**src/rtl/awgn_pkg.sv**
```systemverilog
// Shared types and constants for the AWGN run-control sequencer.
// The seed floor constants are applied only in builds with AWGN_SEQ_SEED_FIX_EN.
package awgn_pkg;

   typedef enum logic [2:0] {
      IDLE,
      SEED,
      FILL,
      RUN,
      DRAIN
   } state_t;

   localparam int          NUM_SEEDS  = 6;
   localparam int          SEED_HOLD  = 2;
   localparam logic [31:0] SEED_RESET = 32'hFFFF_FFFF;
   localparam logic [31:0] SEED_MIN_A = 32'd2;
   localparam logic [31:0] SEED_MIN_B = 32'd8;
   localparam logic [31:0] SEED_MIN_C = 32'd16;

   // Each Tausworthe component needs its seed at or above a minimum, or the sequence degenerates.
   function automatic logic [31:0] seedFix(input logic [2:0] idx, input logic [31:0] val);
      logic [31:0] minVal;
      case (idx)
         3'd0, 3'd3: minVal = SEED_MIN_A;
         3'd1, 3'd4: minVal = SEED_MIN_B;
         default:    minVal = SEED_MIN_C;
      endcase
      return (val < minVal) ? (val | minVal) : val;
   endfunction

endpackage

```
**src/rtl/awgn_seq_if.sv**
```systemverilog
// Valid/ready sample stream carrying {awgn1, awgn2} pairs out of the sequencer.
interface awgn_seq_if;

   logic        m_valid;
   logic        m_ready;
   logic [31:0] m_data;

   modport master (
      output m_valid,
      output m_data,
      input  m_ready
   );

   modport slave (
      input  m_valid,
      input  m_data,
      output m_ready
   );

endinterface

```
**src/rtl/awgn_seq_fifo.sv**
```systemverilog
// Small synchronous FIFO; a push into a full FIFO is accepted when a pop happens in the same cycle.
module awgn_seq_fifo #(
   parameter  int DEPTH = 4,
   parameter  int WIDTH = 32,
   localparam int AW    = $clog2(DEPTH)
) (
   input  logic             clk,
   input  logic             rst_n,
   input  logic             i_push,
   input  logic [WIDTH-1:0] i_data,
   input  logic             i_pop,
   output logic [WIDTH-1:0] o_data,
   output logic             o_full,
   output logic             o_empty,
   output logic [AW:0]      o_count
);

   localparam logic [AW:0] FULL_COUNT = (AW+1)'(DEPTH);

   logic [WIDTH-1:0] r_mem [DEPTH];
   logic [AW-1:0]    r_wr_ptr;
   logic [AW-1:0]    r_rd_ptr;
   logic [AW:0]      r_count;
   logic             w_do_push;
   logic             w_do_pop;

   assign o_empty   = (r_count == '0);
   assign o_full    = (r_count == FULL_COUNT);
   assign o_count   = r_count;
   assign w_do_pop  = i_pop && !o_empty;
   assign w_do_push = i_push && (!o_full || w_do_pop);

   // The head is gated so the output reads zero whenever the FIFO is empty.
   assign o_data = o_empty ? '0 : r_mem[r_rd_ptr];

   always_ff @(posedge clk) begin
      if (w_do_push) begin
         r_mem[r_wr_ptr] <= i_data;
      end
   end

   always_ff @(posedge clk or negedge rst_n) begin
      if (!rst_n) begin
         r_wr_ptr <= '0;
         r_rd_ptr <= '0;
         r_count  <= '0;
      end else begin
         if (w_do_push) begin
            r_wr_ptr <= r_wr_ptr + 1'b1;
         end
         if (w_do_pop) begin
            r_rd_ptr <= r_rd_ptr + 1'b1;
         end
         case ({w_do_push, w_do_pop})
            2'b10:   r_count <= r_count + 1'b1;
            2'b01:   r_count <= r_count - 1'b1;
            default: r_count <= r_count;
         endcase
      end
   end

endmodule

```
**src/rtl/awgn_seq.sv**
```systemverilog
// Run-control sequencer for the AWGN core: seed registers, core reset, pipeline fill and sample capture.
// Build option AWGN_SEQ_SEED_FIX_EN forces written seeds up to their legal minimum.
module awgn_seq
   import awgn_pkg::*;
#(
   parameter int FILL_CYCLES = 8,
   parameter int DEPTH       = 4
) (
   input  logic        clk,
   input  logic        reset,
   input  logic        cfg_we,
   input  logic [2:0]  cfg_addr,
   input  logic [31:0] cfg_wdata,
   input  logic        start,
   input  logic [15:0] burst_len,
   input  logic        stop,
   output logic        core_reset,
   output logic [31:0] s0,
   output logic [31:0] s1,
   output logic [31:0] s2,
   output logic [31:0] s3,
   output logic [31:0] s4,
   output logic [31:0] s5,
   input  logic [15:0] awgn1_in,
   input  logic [15:0] awgn2_in,
   awgn_seq_if.master  m_if,
   output logic        busy,
   output logic        done,
   output logic [15:0] drop_cnt
);

   localparam int                 PHASE_W   = $clog2(FILL_CYCLES + SEED_HOLD);
   localparam int                 CNT_W     = $clog2(DEPTH) + 1;
   localparam logic [PHASE_W-1:0] SEED_LAST = PHASE_W'(SEED_HOLD - 1);
   localparam logic [PHASE_W-1:0] FILL_LAST = PHASE_W'(FILL_CYCLES - 1);

   state_t             r_state;
   logic [PHASE_W-1:0] r_phase_cnt;
   logic               r_core_reset;
   logic               r_done;
   logic [15:0]        r_burst_len;
   logic [15:0]        r_sample_cnt;
   logic [15:0]        r_drop_cnt;
   logic [31:0]        r_seed [NUM_SEEDS];

   logic               w_full;
   logic               w_empty;
   logic [CNT_W-1:0]   w_count;
   logic [31:0]        w_head;
   logic               w_pop;
   logic               w_push;
   logic               w_drop;
   logic               w_burst_hit;
   logic               w_drain_done;
   logic               w_cfg_write;
   logic [31:0]        w_seed_value;

   assign w_pop  = !w_empty && m_if.m_ready;
   // The core cannot stall: a full FIFO only accepts when the head leaves in the same cycle.
   assign w_push = (r_state == RUN) && (!w_full || m_if.m_ready);
   assign w_drop = (r_state == RUN) && !w_push;

   assign w_burst_hit  = (r_burst_len != 16'd0) && w_push && ((r_sample_cnt + 16'd1) == r_burst_len);
   assign w_drain_done = w_empty || ((w_count == CNT_W'(1)) && w_pop);
   assign w_cfg_write  = cfg_we && (r_state == IDLE) && (cfg_addr < 3'd6);

`ifdef AWGN_SEQ_SEED_FIX_EN
   assign w_seed_value = seedFix(cfg_addr, cfg_wdata);
`else
   assign w_seed_value = cfg_wdata;
`endif

   awgn_seq_fifo #(
      .DEPTH (DEPTH),
      .WIDTH (32)
   ) u_fifo (
      .clk     (clk),
      .rst_n   (reset),
      .i_push  (w_push),
      .i_data  ({awgn1_in, awgn2_in}),
      .i_pop   (w_pop),
      .o_data  (w_head),
      .o_full  (w_full),
      .o_empty (w_empty),
      .o_count (w_count)
   );

   always_ff @(posedge clk or negedge reset) begin
      if (!reset) begin
         for (int i = 0; i < NUM_SEEDS; i++) begin
            r_seed[i] <= SEED_RESET;
         end
      end else if (w_cfg_write) begin
         r_seed[cfg_addr] <= w_seed_value;
      end
   end

   // The drain exits one cycle after the final pop by anticipating the FIFO going empty.
   always_ff @(posedge clk or negedge reset) begin
      if (!reset) begin
         r_state      <= IDLE;
         r_phase_cnt  <= '0;
         r_core_reset <= 1'b1;
         r_done       <= 1'b0;
         r_burst_len  <= '0;
         r_sample_cnt <= '0;
         r_drop_cnt   <= '0;
      end else begin
         r_done <= 1'b0;
         case (r_state)
            IDLE: begin
               if (start) begin
                  r_state      <= SEED;
                  r_phase_cnt  <= '0;
                  r_burst_len  <= burst_len;
                  r_sample_cnt <= '0;
                  r_drop_cnt   <= '0;
               end
            end
            SEED: begin
               if (r_phase_cnt == SEED_LAST) begin
                  r_state      <= FILL;
                  r_phase_cnt  <= '0;
                  r_core_reset <= 1'b0;
               end else begin
                  r_phase_cnt <= r_phase_cnt + 1'b1;
               end
            end
            FILL: begin
               if (r_phase_cnt == FILL_LAST) begin
                  r_state     <= RUN;
                  r_phase_cnt <= '0;
               end else begin
                  r_phase_cnt <= r_phase_cnt + 1'b1;
               end
            end
            RUN: begin
               if (w_push) begin
                  r_sample_cnt <= r_sample_cnt + 16'd1;
               end
               if (w_drop && (r_drop_cnt != 16'hFFFF)) begin
                  r_drop_cnt <= r_drop_cnt + 16'd1;
               end
               if (stop || w_burst_hit) begin
                  r_state      <= DRAIN;
                  r_core_reset <= 1'b1;
               end
            end
            DRAIN: begin
               if (w_drain_done) begin
                  r_state <= IDLE;
                  r_done  <= 1'b1;
               end
            end
            default: begin
               r_state      <= IDLE;
               r_core_reset <= 1'b1;
            end
         endcase
      end
   end

   assign m_if.m_valid = !w_empty;
   assign m_if.m_data  = w_head;
   assign core_reset   = r_core_reset;
   assign busy         = (r_state != IDLE);
   assign done         = r_done;
   assign drop_cnt     = r_drop_cnt;
   assign s0           = r_seed[0];
   assign s1           = r_seed[1];
   assign s2           = r_seed[2];
   assign s3           = r_seed[3];
   assign s4           = r_seed[4];
   assign s5           = r_seed[5];

endmodule

```
**src/flat_wrapper.sv**
```systemverilog
// flat-port wrapper written by rule: the top's interface ports become plain ports
module awgn_seq_flat import awgn_pkg::*;
#(
   parameter int FILL_CYCLES = 8,
   parameter int DEPTH       = 4
)
  (clk, reset, cfg_we, cfg_addr, cfg_wdata, start, burst_len, stop, core_reset, s0, s1, s2, s3, s4, s5, awgn1_in, awgn2_in, busy, done, drop_cnt, m_if_m_valid, m_if_m_data, m_if_m_ready);
  awgn_seq_if m_if_i ();
  input  logic clk;
  input  logic reset;
  input  logic cfg_we;
  input  logic [2:0] cfg_addr;
  input  logic [31:0] cfg_wdata;
  input  logic start;
  input  logic [15:0] burst_len;
  input  logic stop;
  output logic core_reset;
  output logic [31:0] s0;
  output logic [31:0] s1;
  output logic [31:0] s2;
  output logic [31:0] s3;
  output logic [31:0] s4;
  output logic [31:0] s5;
  input  logic [15:0] awgn1_in;
  input  logic [15:0] awgn2_in;
  output logic busy;
  output logic done;
  output logic [15:0] drop_cnt;
  output wire logic [$bits(m_if_i.m_valid)-1:0] m_if_m_valid;
  output wire logic [$bits(m_if_i.m_data)-1:0] m_if_m_data;
  input wire logic [$bits(m_if_i.m_ready)-1:0] m_if_m_ready;
  assign m_if_m_valid = m_if_i.m_valid;
  assign m_if_m_data = m_if_i.m_data;
  assign m_if_i.m_ready = m_if_m_ready;
  awgn_seq #(.FILL_CYCLES(FILL_CYCLES), .DEPTH(DEPTH)) u_core (.clk(clk), .reset(reset), .cfg_we(cfg_we), .cfg_addr(cfg_addr), .cfg_wdata(cfg_wdata), .start(start), .burst_len(burst_len), .stop(stop), .core_reset(core_reset), .s0(s0), .s1(s1), .s2(s2), .s3(s3), .s4(s4), .s5(s5), .awgn1_in(awgn1_in), .awgn2_in(awgn2_in), .m_if(m_if_i), .busy(busy), .done(done), .drop_cnt(drop_cnt));
endmodule
```
**config.mk**
```make
export PLATFORM = ihp-sg13g2
export DESIGN_NAME = awgn_seq_flat
export DESIGN_NICKNAME = d
export VERILOG_FILES = /design/src/rtl/awgn_pkg.sv /design/src/rtl/awgn_seq_if.sv /design/src/rtl/awgn_seq_fifo.sv /design/src/rtl/awgn_seq.sv /design/src/flat_wrapper.sv
export SDC_FILE = /design/constraint.sdc
export NUM_CORES = 1
export LEC_CHECK = 0
export ABC_AREA = 1
export BUFFER_PORTS_ARGS = -buffer_cell sg13g2_buf_2
export CORE_MARGIN = 20
export CORE_UTILIZATION = 48
export DETAILED_ROUTE_END_ITERATION = 6
export GPL_TIMING_DRIVEN = 0
export PLACE_DENSITY = 0.84
export SLEW_MARGIN = 20
export SYNTH_ARGS = -nofsm -noshare
export SYNTH_HDL_FRONTEND = slang
export SYNTH_SLANG_ARGS = --single-unit
```
**constraint.sdc**
```tcl
create_clock -name clk -period 1.8 [get_ports clk]
set_input_delay 0.36 -clock clk [delete_from_list [all_inputs] [get_ports clk]]
set_output_delay 0.36 -clock clk [all_outputs]
set_load 0.02 [all_outputs]
```
## Word-level counts from Yosys, hierarchy flattened

Memory sizes are Yosys's and may differ from the RTL's.
Cells that the tools add are included.
W data, S select, Z words.

| storage, ports and cells | value |
|---|---|
| bits in registers | 256 |
| memory bits (writable) | 128 |
| input port bits | 89 |
| output and inout port bits | 244 |
| word-level logic and storage cells | 108 |
| memories | 1 |

Memories:

| memory | words | width | read ports | clocked after Yosys merged registers in | wr ports | RTL line | source |
|---|---|---|---|---|---|---|---|
| u_core.u_fifo.r_mem | 4 | 32 | 1 | 0 | 1 | awgn_seq_fifo.sv:20 | `logic [WIDTH-1:0] r_mem [DEPTH];` |

| cells by class | value |
|---|---|
| add/subtract/negate cells | 7 |
| $lt $le $gt $ge | 3 |
| equality and inequality tests | 19 |
| mux-type cells | 27 |
| bitwise operators | 2 |
| reductions and logical operators | 33 |

Operator list:

| kind | count |
|---|---|
| $bwmux W192 | 1 |
| $demux W32 S3 | 1 |
| $mux W32 | 2 |
| $pmux W16 S2 | 2 |
| $mux W16 | 3 |
| $add A16 B1 Y16 const B | 2 |
| $eq A16 B16 Y1 | 1 |
| $ne A16 B16 Y1 const B | 1 |
| $reduce_bool A16 Y1 | 1 |
| $mux W3 | 5 |
| $pmux W3 S5 | 1 |
| $logic_and A1 B1 Y1 | 12 |
| $mux W4 | 3 |
| $pmux W4 S3 | 1 |
| $reduce_and A3 Y1 | 3 |
| $ne A2 B2 Y1 const B | 4 |
| $eq A3 B1 Y1 const B | 2 |
| $eq A3 B2 Y1 const B | 2 |
| $eq A3 B3 Y1 const B | 2 |
| $logic_not A3 Y1 | 2 |
| $mux W1 | 6 |
| $ne A2 B1 Y1 const B | 3 |
| $pmux W3 S2 | 1 |
| $reduce_bool A3 Y1 | 2 |
| other kinds (20) | 28 |

## Logic depth before layout (Yosys ltp)

Gate-level depths: netlist (run 1).

| logic depth | value |
|---|---|
| depth after elaboration | 9 |
| depth in mapped cells | 20 |
| depth with buffers taken out | 19 |

## By module

From an unflattened synthesis (run 1), not the netlist that was laid out.

| second synthesis, totals | value |
|---|---|
| cells, all modules | 1946 |
| area total of the unflattened synthesis | 32417.9 µm² |

By module, submodules not included:

| module | instances | cells each | area each (µm²) | seq. area each (µm²) |
|---|---|---|---|---|
| awgn_seq | 1 | 1204 | 19677.2 | 12198.2 |
| awgn_seq_fifo | 1 | 742 | 12740.7 | 6613.5 |

## Least setup slack after synthesis (run 1)

OpenSTA, ideal clock, no wires.

| timing path | value |
|---|---|
| kind | register to register |
| start | register u_core.r_sample_cnt[0] |
| end | register u_core.r_state[1] |
| setup time | 120 ps |
| data arrival time | 1787 ps |
| data required time | 1680 ps |
| path slack | -107 ps |
| stages on the path, launching flop included | 16 |
| path buffers | 1 |
| clock period less this slack | 1907 ps |
| cells stage by stage | dfrbpq_1 -> buf_16 -> nand2_2 -> nor3_2 -> nand4_1 -> nor3_2 -> nand4_1 -> nor2_2 -> nand3_1 -> nand3_1 -> nand2_2 -> nor2_2 -> nand3_1 -> nand2_2 -> nand4_1 -> nand2_2 |

| on the way | value |
|---|---|
| word-level cells in the longest chain between the ends | 6 |

RTL lines:

| what | RTL line | source |
|---|---|---|
| start, declared | awgn_seq.sv:42 | `logic [15:0] r_sample_cnt;` |
| start signal, assigned | awgn_seq.sv:139 | `r_sample_cnt <= r_sample_cnt + 16'd1;` |
| $add A16 B1 Y16 | awgn_seq.sv:63 | `assign w_burst_hit = (r_burst_len != 16'd0) && w_push && ((r_sample_cnt + 16'd1) == r_burst_len);` |
| $eq A16 B16 Y1 | awgn_seq.sv:63 |  |
| $logic_and A1 B1 Y1 | awgn_seq.sv:63 |  |
| $logic_or A1 B1 Y1 | awgn_seq.sv:144 | `if (stop \|\| w_burst_hit) begin` |
| $ne A2 B2 Y1 (no source line) | -- |  |
| $reduce_and A5 Y1 (no source line) | -- |  |
| end signal, assigned | awgn_seq.sv:145 | `r_state <= DRAIN;` |
| end signal, assigned | awgn_seq.sv:151 | `r_state <= IDLE;` |
| end signal, assigned | awgn_seq.sv:156 | `r_state <= IDLE;` |
| end, declared | awgn_seq.sv:37 | `state_t r_state;` |

Every way passes these cells.
A chain may end at the register's enable or synchronous reset.

## Final worst setup path (run 1)

Ends and elaborated chain as after synthesis.

==> results of run 1 <==
## timing repair
action | CTS | global route
setup buffers | 124 | 17
hold endpoints to repair | 0 | 0
pin swaps | 22 | 33
resized for setup | 71 | 76
endpoints found under the setup margin | 219 | 268
## power groups by stage
stage          Combinational, mW  Clock (mW)  Sequential (mW)
4_1_cts                     9.45        6.65             16.9
3_5_place_dp                9.05           0             16.9
6_report                    9.80        6.68             16.9
2_1_floorplan               5.39           0             16.6
3_3_place_gp                8.45           0             16.9
5_1_grt                     10.7        6.98             17.1
## cells in the final DEF (no fill, tap or decap)
master      n
inv_2       3
nor3_2      8
nand3b_1    1
buf_16     49
a21oi_2    17
nor2_2     16
tiehi     128
inv_16      1
dfrbpq_1  377
nor2b_1     5
mux2_1      1
and3_1      1
dfrbpq_2    7
inv_1     314
nor4_1      5
nand2_1   392
xor2_1      2
buf_4       5
buf_2     351
xnor2_1    17
buf_8      21
nand4_1    12
and2_1      2
a21o_1      3
o21ai_1   399
a21oi_1    72
nand2_2    19
inv_4       1
nor2_1     26
nor3_1      3
nand2b_1   68
nand3_1    55
buf_1     322
## critical path, stage by stage (launching register included)
cell and delay (ns):
dfrbpq_2 0.19, nand2_2 0.06, nor3_2 0.14, nand4_1 0.12, buf_2 0.11, buf_1 0.07, buf_1 0.06, buf_1 0.06
buf_1 0.08, nand2_1 0.06, nor2_1 0.04, nor2_1 0.08, o21ai_1 0.06, nor2_1 0.07, nand2_1 0.06, nor2_2 0.06
nand2_2 0.06, nor2_2 0.05, nand3_1 0.11, nand2_2 0.09, nand3_1 0.10, nand2_1 0.07, nand2_2 0.04
## flip-flops by register name, indices dropped and copies added, names as in the netlist
name / count
u_core.u_fifo.o_count: 3
u_core.drop_cnt: 16
u_core.s4: 32
u_core.s0: 32
u_core.done: 1
u_core.core_reset: 1
u_core.r_sample_cnt: 16
u_core.s2: 32
u_core.u_fifo.r_rd_ptr: 2
u_core.s1: 32
u_core.s3: 32
u_core.u_fifo.r_wr_ptr: 2
u_core.u_fifo.r_mem: 128
u_core.r_state: 3
u_core.r_phase_cnt: 4
u_core.r_burst_len: 16
u_core.s5: 32
## Yosys cell counts (all sizes together) (5+ instances only)
cell	instances
o21ai	399
a21oi	89
nand2	411
nor2b	5
xnor2	17
nand3	55
inv	319
nor3	11
buf	140
dfrbpq	384
nand2b	68
nand4	12
nor2	42
nor4	5
## per-stage QoR
step / setup slack, ns / cell area [um2]
floorplan: -0.0808 / 32200
global placement: -1.77 / 34900
detailed placement: -0.524 / 35900
CTS: -0.162 / 39400
global route: -0.386 / 39700
finish: -0.180 / 39700
## how the worst max path moves through the flow
stage | cells past startpoint | endpoint | slack [ns]
3_3_place_gp | 1 | u_core.r_sample_cnt[7] | -1.77
6_report | 22 | u_core.r_state[1] | -0.18
3_5_place_dp | 16 | u_core.r_state[1] | -0.52
5_1_grt | 20 | u_core.r_state[1] | -0.39
2_1_floorplan | 15 | u_core.r_state[1] | -0.08
4_1_cts | 16 | u_core.r_state[1] | -0.16
## routing by layer
layer	track usage [%]	up-vias	share of wire [%]
Metal1	-	7838	-
Metal4	0.667	8	6.6
Metal3	18.1	767	41
Metal2	30.2	7664	52
Metal5	0.0279	-	0.15
## final cells by class
type | count | area [um2]
fill | 3092 | 23900
sequential | 384 | 18800
multi-input combinational | 1124 | 9810
timing repair buffer | 554 | 4880
clock buffer | 57 | 2390
inverter | 319 | 1780
buffer | 137 | 1050
tie | 128 | 929
## cells by family after synthesis
family          synth area share, %
buf+inv                        8.99
flops                          60.2
simple gates                   15.5
other cells                  0.0232
compound gates                 14.3
mux                          0.0581
xor+xnor                      0.883
==> impl_metrics.ini, run 1 <==
[timing]
finalCriticalPeriod_ns = 1.98
final-hold-violation-count = 0
setup_viol = 20
period_share_pct = 110
slew_headroom_pct = 88.0
rsz0062_at_grt = yes
tightestPinTransition_ns = 0.302
hold_slack_ns = 0.203
drv_fanout = 0
drv_slew = 0
skew_ns = 0.0103
final.setup.tns_ns = -2.14
worst_slack_ns = -0.180
fmax_ghz = 0.505

[critical_path]
startpoint = u_core.r_sample_cnt[0]
cp.arrival_ns = 2.18
worstSetupStartpointType = flip-flop
rr_worst_depth = 22
critPathKind = reg2reg
crit_fanout = 6
reg2reg_slack_ns = -0.18
cp-end-kind = flip-flop
rr_startpoint = u_core.r_sample_cnt[0]
reg2reg_to = u_core.r_state[1]
critical_path_required_ns = 2.00

[global_route]
antenna_found_initial = 0
overflow = 0
track_usage_pct = 11.9
grt_max_degree = 9
grt_pass1_wl_um = 120000
grt_pass1_vias = 16042

[drt]
vias = 16277
dr.first_iter.drc_count = 1067
wirelength_um = 82200
viasPerCell = 6.02
routed-wl-metal3_um = 34000
ant_nets = 0
drt-pass1-iter-count = 5
wl_metal2_um = 42600
wl_metal4_um = 5450
wl_per_cell_um = 30.4
drc = 0

[synth]
netlist-cell-type-count = 28
ys_warn_count = 1
synth_top_cell_by_area = dfrbpq_1
synth-main-ff-cell = dfrbpq_1
synthCells = 1968
yosysSeqAreaShare_pct = 60.2
synth_area_per_cell_um2 = 15.9
synth_seq_cells = 384
synth_area_leaders = dfrbpq_1 60%, o21ai_1 12%, nand2_1 9.4%
synth.top_cell.area_share_pct = 60.2
syn_area_um2 = 31200

[finish]
fin_cells = 2703
postLayoutCoreUtil_pct = 62.4
antenna_cells = 0
nNetsFinal = 2794
drive_above_1_share_pct = 18.4
synthToLayoutAreaGrowth_pct = 27.0

[clock_network]
clk_latency_ns = 0.32
tritoncts = done
hold_buffers = 0
cts_sinks = 384
htreeDepth = 3
cts-buffers-inserted = 57
cts_buffer_depth = 3
clk_pin_slew_worst_paths_ns = 0.03
cts_root_buf = buf_8

[placement]
gp_congestion = 0.573
portBuffers = 300
dp_cells = 2540
dp_hpwl_um = 62000

[floorplan]
num_io_pins = 333
rows = 66
n_tap_cell = 0
start_util_pct = 49.1
die_w_um = 295
dieArea_um2 = 87100
core_region_area_um2 = 63600
die_y_um = 295

[power]
comb_power_share_pct = 29.3
ir_worst_vdd_uv = 13800
swShare_pct = 28.9
internal_power_mw = 23.7
p_leak_nw = 1770
power_density_nw_per_um2 = 842
power_frac_seq_pct = 50.7
power_mw = 33.4
clkPwrFrac_pct = 20.0
p_sw_mw = 9.66

[worst_hold_path]
hold_class = in2reg
min_from = burst_len[8]
hold_end = u_core.r_burst_len[8]
min_delay_path_depth = 3

[flow_run]
cap_violations = 0

[run_status]
status = finished with violations
violations = negative setup slack
(Power assumes the default switching activity.)
==> inputs of run 2 (changes only) <==
ABC_AREA = unset   (was 1)
GPL_ROUTABILITY_DRIVEN = 1   (was unset)
SKIP_CTS_REPAIR_TIMING = 1   (was unset)
==> run 2 against run 1 <==
Compared with the run above:
- the flow now finishes without violations
- routed wire length shrank 9.4%
- non-clock buffer count shrank 107
- largest cell class unchanged
- count of clock-buffer cells in the layout is the same
- synthesized cell count shrank 15%
- final cell count shrank 15%
- combinational power shrank 1%
- core utilization shrank 2.2 points
==> impl_metrics.ini, run 2 <==
[run_status]
status = finished clean

[timing]
fmax_ghz = 0.578
tightestPinTransition_ns = 0.309
final-hold-violation-count = 0
skew_ns = 0.0101
drv_slew = 0
drv_fanout = 0
slew_headroom_pct = 87.7
setup_viol = 0
worst_slack_ns = 0.0694
finalCriticalPeriod_ns = 1.73
period_share_pct = 96.1

[critical_path]
timing.critical_path.mode_cell = buf_2
cp_slowest_stage_delay_ns = 0.17
cp_num_cells = 11
crit_fanout = 8
cp_top_family = buffers and inverters
cp-end-kind = flip-flop
path_cells = buf_4 -> buf_2 -> nor3_2 -> buf_2 -> nand3_1 -> nand2b_1 -> buf_1 -> buf_2 -> buf_1 -> buf_2 -> o21ai_1
path_buf_inv = 7
critPathKind = reg2reg
crit_slowest_cell = dfrbpq_1
critical_path_required_ns = 1.98
worstSetupStartpointType = flip-flop
rr_worst_depth = 11
cp.arrival_ns = 1.91

[finish]
final_common_cell = buf_2
fin_cells = 2295
nNetsFinal = 2386
synthToLayoutAreaGrowth_pct = 22.8
drive_above_1_share_pct = 21.9
fin_area_um2 = 39300
final_cell_mix = 385 x buf_2, 382 x dfrbpq_1, 249 x o21ai_1
antenna_cells = 0
top_register = u_core.u_fifo.r_mem
largest_reg_flops = 128

[global_route]
grt_pass1_vias = 14340
grt_pass1_wl_um = 109000
grt_max_degree = 9
overflow = 0
track_usage_pct = 10.5
antenna_found_initial = 0

[synth]
synth_mux_area_share_pct = 12.4
yosysSeqAreaShare_pct = 58.8
synthCells = 1674
synth_top_cell_by_area = dfrbpq_1
synth_seq_cells = 384
syn_area_um2 = 32000
synth_simple_gate_area_share_pct = 11.2
synth.top_cell.area_share_pct = 58.8
synth.most_common_cell = dfrbpq_1
synth_area_per_cell_um2 = 19.1
synth-compound-area-share_pct = 8.61
synth_area_leaders = dfrbpq_1 59%, mux2_1 8.5%, o21ai_1 7.1%
ys_warn_count = 1
netlist-cell-type-count = 40
synth-main-ff-cell = dfrbpq_1
synth_common_cells = 384 x dfrbpq_1, 249 x o21ai_1, 232 x nand2_1, 219 x inv_1, 150 x mux2_1
synth_xor_area_share_pct = 0.726
synth_comb_area_leader = multiplexers

[floorplan]
core_region_area_um2 = 65300
start_util_pct = 49.0
n_tap_cell = 0
rows = 67
num_io_pins = 333
die_w_um = 298
die_y_um = 298
dieArea_um2 = 88900

[placement]
placed_cell_area_um2 = 36600
place_worst_setup_slack_ns = -0.216
dp_hpwl_um = 57900
dp_cells = 2230
gp_congestion = 0.556
portBuffers = 299

[drt]
drt-pass1-iter-count = 4
dr.first_iter.drc_count = 862
wl_per_cell_um = 32.5
viasPerCell = 6.16
ant_nets = 0
vias = 14133
wirelength_um = 74500
drc = 0

[clock_network]
cts-buffers-inserted = 57
clk_latency_ns = 0.33
cts_sinks = 384
tritoncts = done
cts_root_buf = buf_8
htreeDepth = 3
cts_buffer_depth = 3
clk_pin_slew_worst_paths_ns = 0.03

[worst_hold_path]
min_delay_path_depth = 3
hold_class = in2reg

[power]
ir_worst_vdd_uv = 14300
power_density_nw_per_um2 = 865
p_leak_nw = 1920

[flow_run]
cap_violations = 0
[run 2: cell types whose count changed in the layout (fill, tap and decap cells not counted), moves of 59 or more]
| cell | before | now |
|---|---|---|
| inv_1 | 314 | 218 |
| nand2_1 | 392 | 232 |
| o21ai_1 | 399 | 249 |
| nand2b_1 | 68 | 9 |
| mux2_1 | 1 | 150 |
| buf_1 | 322 | 164 |
[run 2: kinds of logic (layout without fill, tap and decap cells)]
kind of cell	after synthesis	in the layout
xor+xnor	16	16
flops	384	384
mux	183	183
compound gates	296	296
simple gates	428	428
other cells	1	128
buf+inv	366	860
[run 2: area by class of cell]
cell class                      count  area, um2
Buffer                            144       1420
Clock buffer                       57       2390
Fill cell                        3183      26000
Inverter                          219       1190
Multi-Input combinational cell    923      10600
Sequential cell                   384      18800
Tie cell                          128        929
Timing Repair Buffer              440       3930
[run 2: per-stage QoR]
stage          util [%]  hold slack [ns]  total power [mW]  TNS, ns
2_1_floorplan         -            0.263              23.4        0
3_3_place_gp       54.5            0.272              26.6  -451.45
3_5_place_dp       56.0            0.277              27.1   -21.10
4_1_cts            59.7            0.151              33.8   -31.54
5_1_grt            60.1            0.147              35.2   -0.219
6_report           60.1            0.193              33.9        0
[run 2: layer usage]
layer / GRT usage (%) / wire length, um
Metal4: 0.943 / 4310
Metal5: 0 / 40
Metal3: 16.1 / 31900
Metal2: 26.3 / 38300
[run 2: worst paths after layout]
check                      slack, ns               from                     end
setup / recovery                0.07  u_core.r_state[1]           u_core.s3[17]
hold / removal                  0.19      burst_len[10]  u_core.r_burst_len[10]
setup reg to reg                0.07  u_core.r_state[1]           u_core.s3[17]
hold reg to reg                 0.28      u_core.s3[13]           u_core.s3[13]
max in group asynchronous       0.26              reset           u_core.s2[14]
min in group asynchronous       0.60              reset       u_core.r_state[1]
[run 2: where the power goes]
group	internal, mW	total, mW	switching [mW]
Clock	4.22	6.65	2.42
Combinational	4.55	9.68	5.13
Sequential	16.4	17.6	1.26
Total	25.1	33.9	8.81
[run 2: tightest hold or removal path, delay by kind of cell]
family / cells / cell delay, ns
buffers and inverters: 1 / 0.06
AOI/OAI and AO/OA: 1 / 0.04
and+or+nand+nor: 1 / 0.03
==> inputs of run 3 (changes only) <==
REMOVE_ABC_BUFFERS = 1   (was unset)
==> run 3 against run 2 <==
Compared with the run above:
- combinational power down 2.7%
- clock power is 0.8% lower
- sequential share of layout area up 0.85 points
- sequential power is essentially flat
- count of clock-buffer cells in the layout is the same
- die area unchanged
- critical path type unchanged
- critical endpoint is now u_core.drop_cnt[14]
- highest routed layer unchanged
==> impl_metrics.ini, run 3 (synthesized netlist as in run 2, its figures left out) <==
[finish]
largest_reg_flops = 128
fill_cells = 3210
final_cell_mix = 382 x dfrbpq_1, 350 x buf_2, 249 x o21ai_1
drive_above_1_share_pct = 20.3
final_common_cell = dfrbpq_1
antenna_cells = 0
synthToLayoutAreaGrowth_pct = 20.6
nNetsFinal = 2329
top_register = u_core.u_fifo.r_mem
postLayoutCoreUtil_pct = 59.1

[timing]
worst_slack_ns = 0.113
skew_ns = 0.0124
finalCriticalPeriod_ns = 1.69
slew_headroom_pct = 86.7
drv_slew = 0
final-hold-violation-count = 0
period_share_pct = 93.7
tightestPinTransition_ns = 0.334
drv_fanout = 0
setup_viol = 0
fmax_ghz = 0.593
final.setup.tns_ns = 0

[power]
power_density_nw_per_um2 = 873
comb_power_share_pct = 28.0
clkPwrFrac_pct = 19.6
swShare_pct = 25.9
p_sw_mw = 8.73
power_frac_seq_pct = 52.4
ir_worst_vdd_uv = 17000
power_mw = 33.7
internal_power_mw = 24.9
p_leak_nw = 1960

[floorplan]
die_w_um = 298
rows = 67
core_region_area_um2 = 65300
dieArea_um2 = 88900
n_tap_cell = 0
num_io_pins = 333
die_y_um = 298
start_util_pct = 49.0

[clock_network]
cts_buffer_depth = 3
htreeDepth = 3
tritoncts = done
clk_pin_slew_worst_paths_ns = 0.03
cts_root_buf = buf_8
clk_latency_ns = 0.34
cts_sinks = 384
cts-buffers-inserted = 57

[worst_hold_path]
hold_class = in2reg
min_delay_path_depth = 3

[drt]
drt-pass1-iter-count = 5
wl_per_cell_um = 32.1
dr.first_iter.drc_count = 866
wl_metal4_um = 3140
wirelength_um = 71900
routed-wl-metal3_um = 31700
wl_metal2_um = 36900
routed.top_layer = Metal5
vias = 13818
drc = 0
ant_nets = 0
viasPerCell = 6.17

[placement]
portBuffers = 332
dp_hpwl_um = 56200
place_worst_setup_slack_ns = -0.702
gp_congestion = 0.593

[critical_path]
path_buf_inv = 3
path_cells = buf_1 -> nand4_1 -> nor3_2 -> nand4_1 -> buf_2 -> o21ai_1 -> buf_1 -> o21ai_1 -> o21ai_1
cp_num_cells = 9
crit_fanout = 8
cp-end-kind = flip-flop
critPathKind = reg2reg
cp.arrival_ns = 1.89
rr_worst_depth = 9
crit_slowest_cell = buf_1
cp_top_family = simple AND/OR/NAND/NOR gates
cp_slowest_stage_delay_ns = 0.22
worstSetupStartpointType = flip-flop
critical_path_required_ns = 2.00
timing.critical_path.mode_cell = o21ai_1

[global_route]
overflow = 0
grt_max_degree = 9
grt_pass1_wl_um = 105000
grt_pass1_vias = 13904
track_usage_pct = 10.2
antenna_found_initial = 1

[flow_run]
cap_violations = 0

[run_status]
status = finished clean
run 3: cell types whose count changed in the layout (fill, tap and decap cells not counted), moves of 5 or more:
cell,before,now
buf_1,164,155
buf_2,385,350
buf_4,22,17
buf_8,20,14
run 3: area by class of cell:
cell class	count	area [um2]	share of cell area [%]
flip-flops and latches	384	18800	48.8
multi-input cells	923	10600	27.4
repair buffers	527	4660	12.1
clock buffers	57	2390	6.19
inverters	219	1190	3.09
tie cells	128	929	2.41
run 3: per-stage QoR:
stage	hold WS, ns	cell area (um2)	std cells
final	0.189	38600	2238
after floorplan	0.263	31500	1654
after global routing	0.155	38600	2238
after CTS	0.153	38200	2227
after global placement	0.272	34500	1986
after detailed placement	0.276	35800	2170
run 3: final timing paths:
path | to | startpoint | slack [ns]
setup / recovery | u_core.drop_cnt[14] | u_core.drop_cnt[0] | 0.11
hold / removal | u_core.r_burst_len[13] | burst_len[13] | 0.19
setup reg to reg | u_core.drop_cnt[14] | u_core.drop_cnt[0] | 0.11
hold reg to reg | u_core.s2[30] | u_core.s2[30] | 0.28
max in group asynchronous | u_core.s1[13] | reset | 0.14
min in group asynchronous | u_core.u_fifo.r_rd_ptr[1] | reset | 0.44
run 3: per-layer routing:
metal | GRT usage [%] | up-vias
Metal5 | 0.0346 | -
Metal1 | - | 6834
Metal4 | 0.448 | 10
Metal3 | 16.1 | 432
Metal2 | 25.1 | 6542
run 3: worst register-to-register path, stage delays in order (launching register included):
cell and delay, ns:
dfrbpq_1 0.18, buf_1 0.15, nand4_1 0.21, nor3_2 0.20, nand4_1 0.13, buf_2 0.12
o21ai_1 0.17, buf_1 0.22, o21ai_1 0.11, o21ai_1 0.05
run 3: power by group through the flow:
stage	clock, mW	combinational [mW]	sequential [mW]
after CTS	6.64	9.30	17.6
final	6.60	9.42	17.7
after global routing	6.92	10.1	17.9
after floorplan	0	5.70	17.5
after global placement	0	8.59	18.0
after detailed placement	0	9.20	17.7
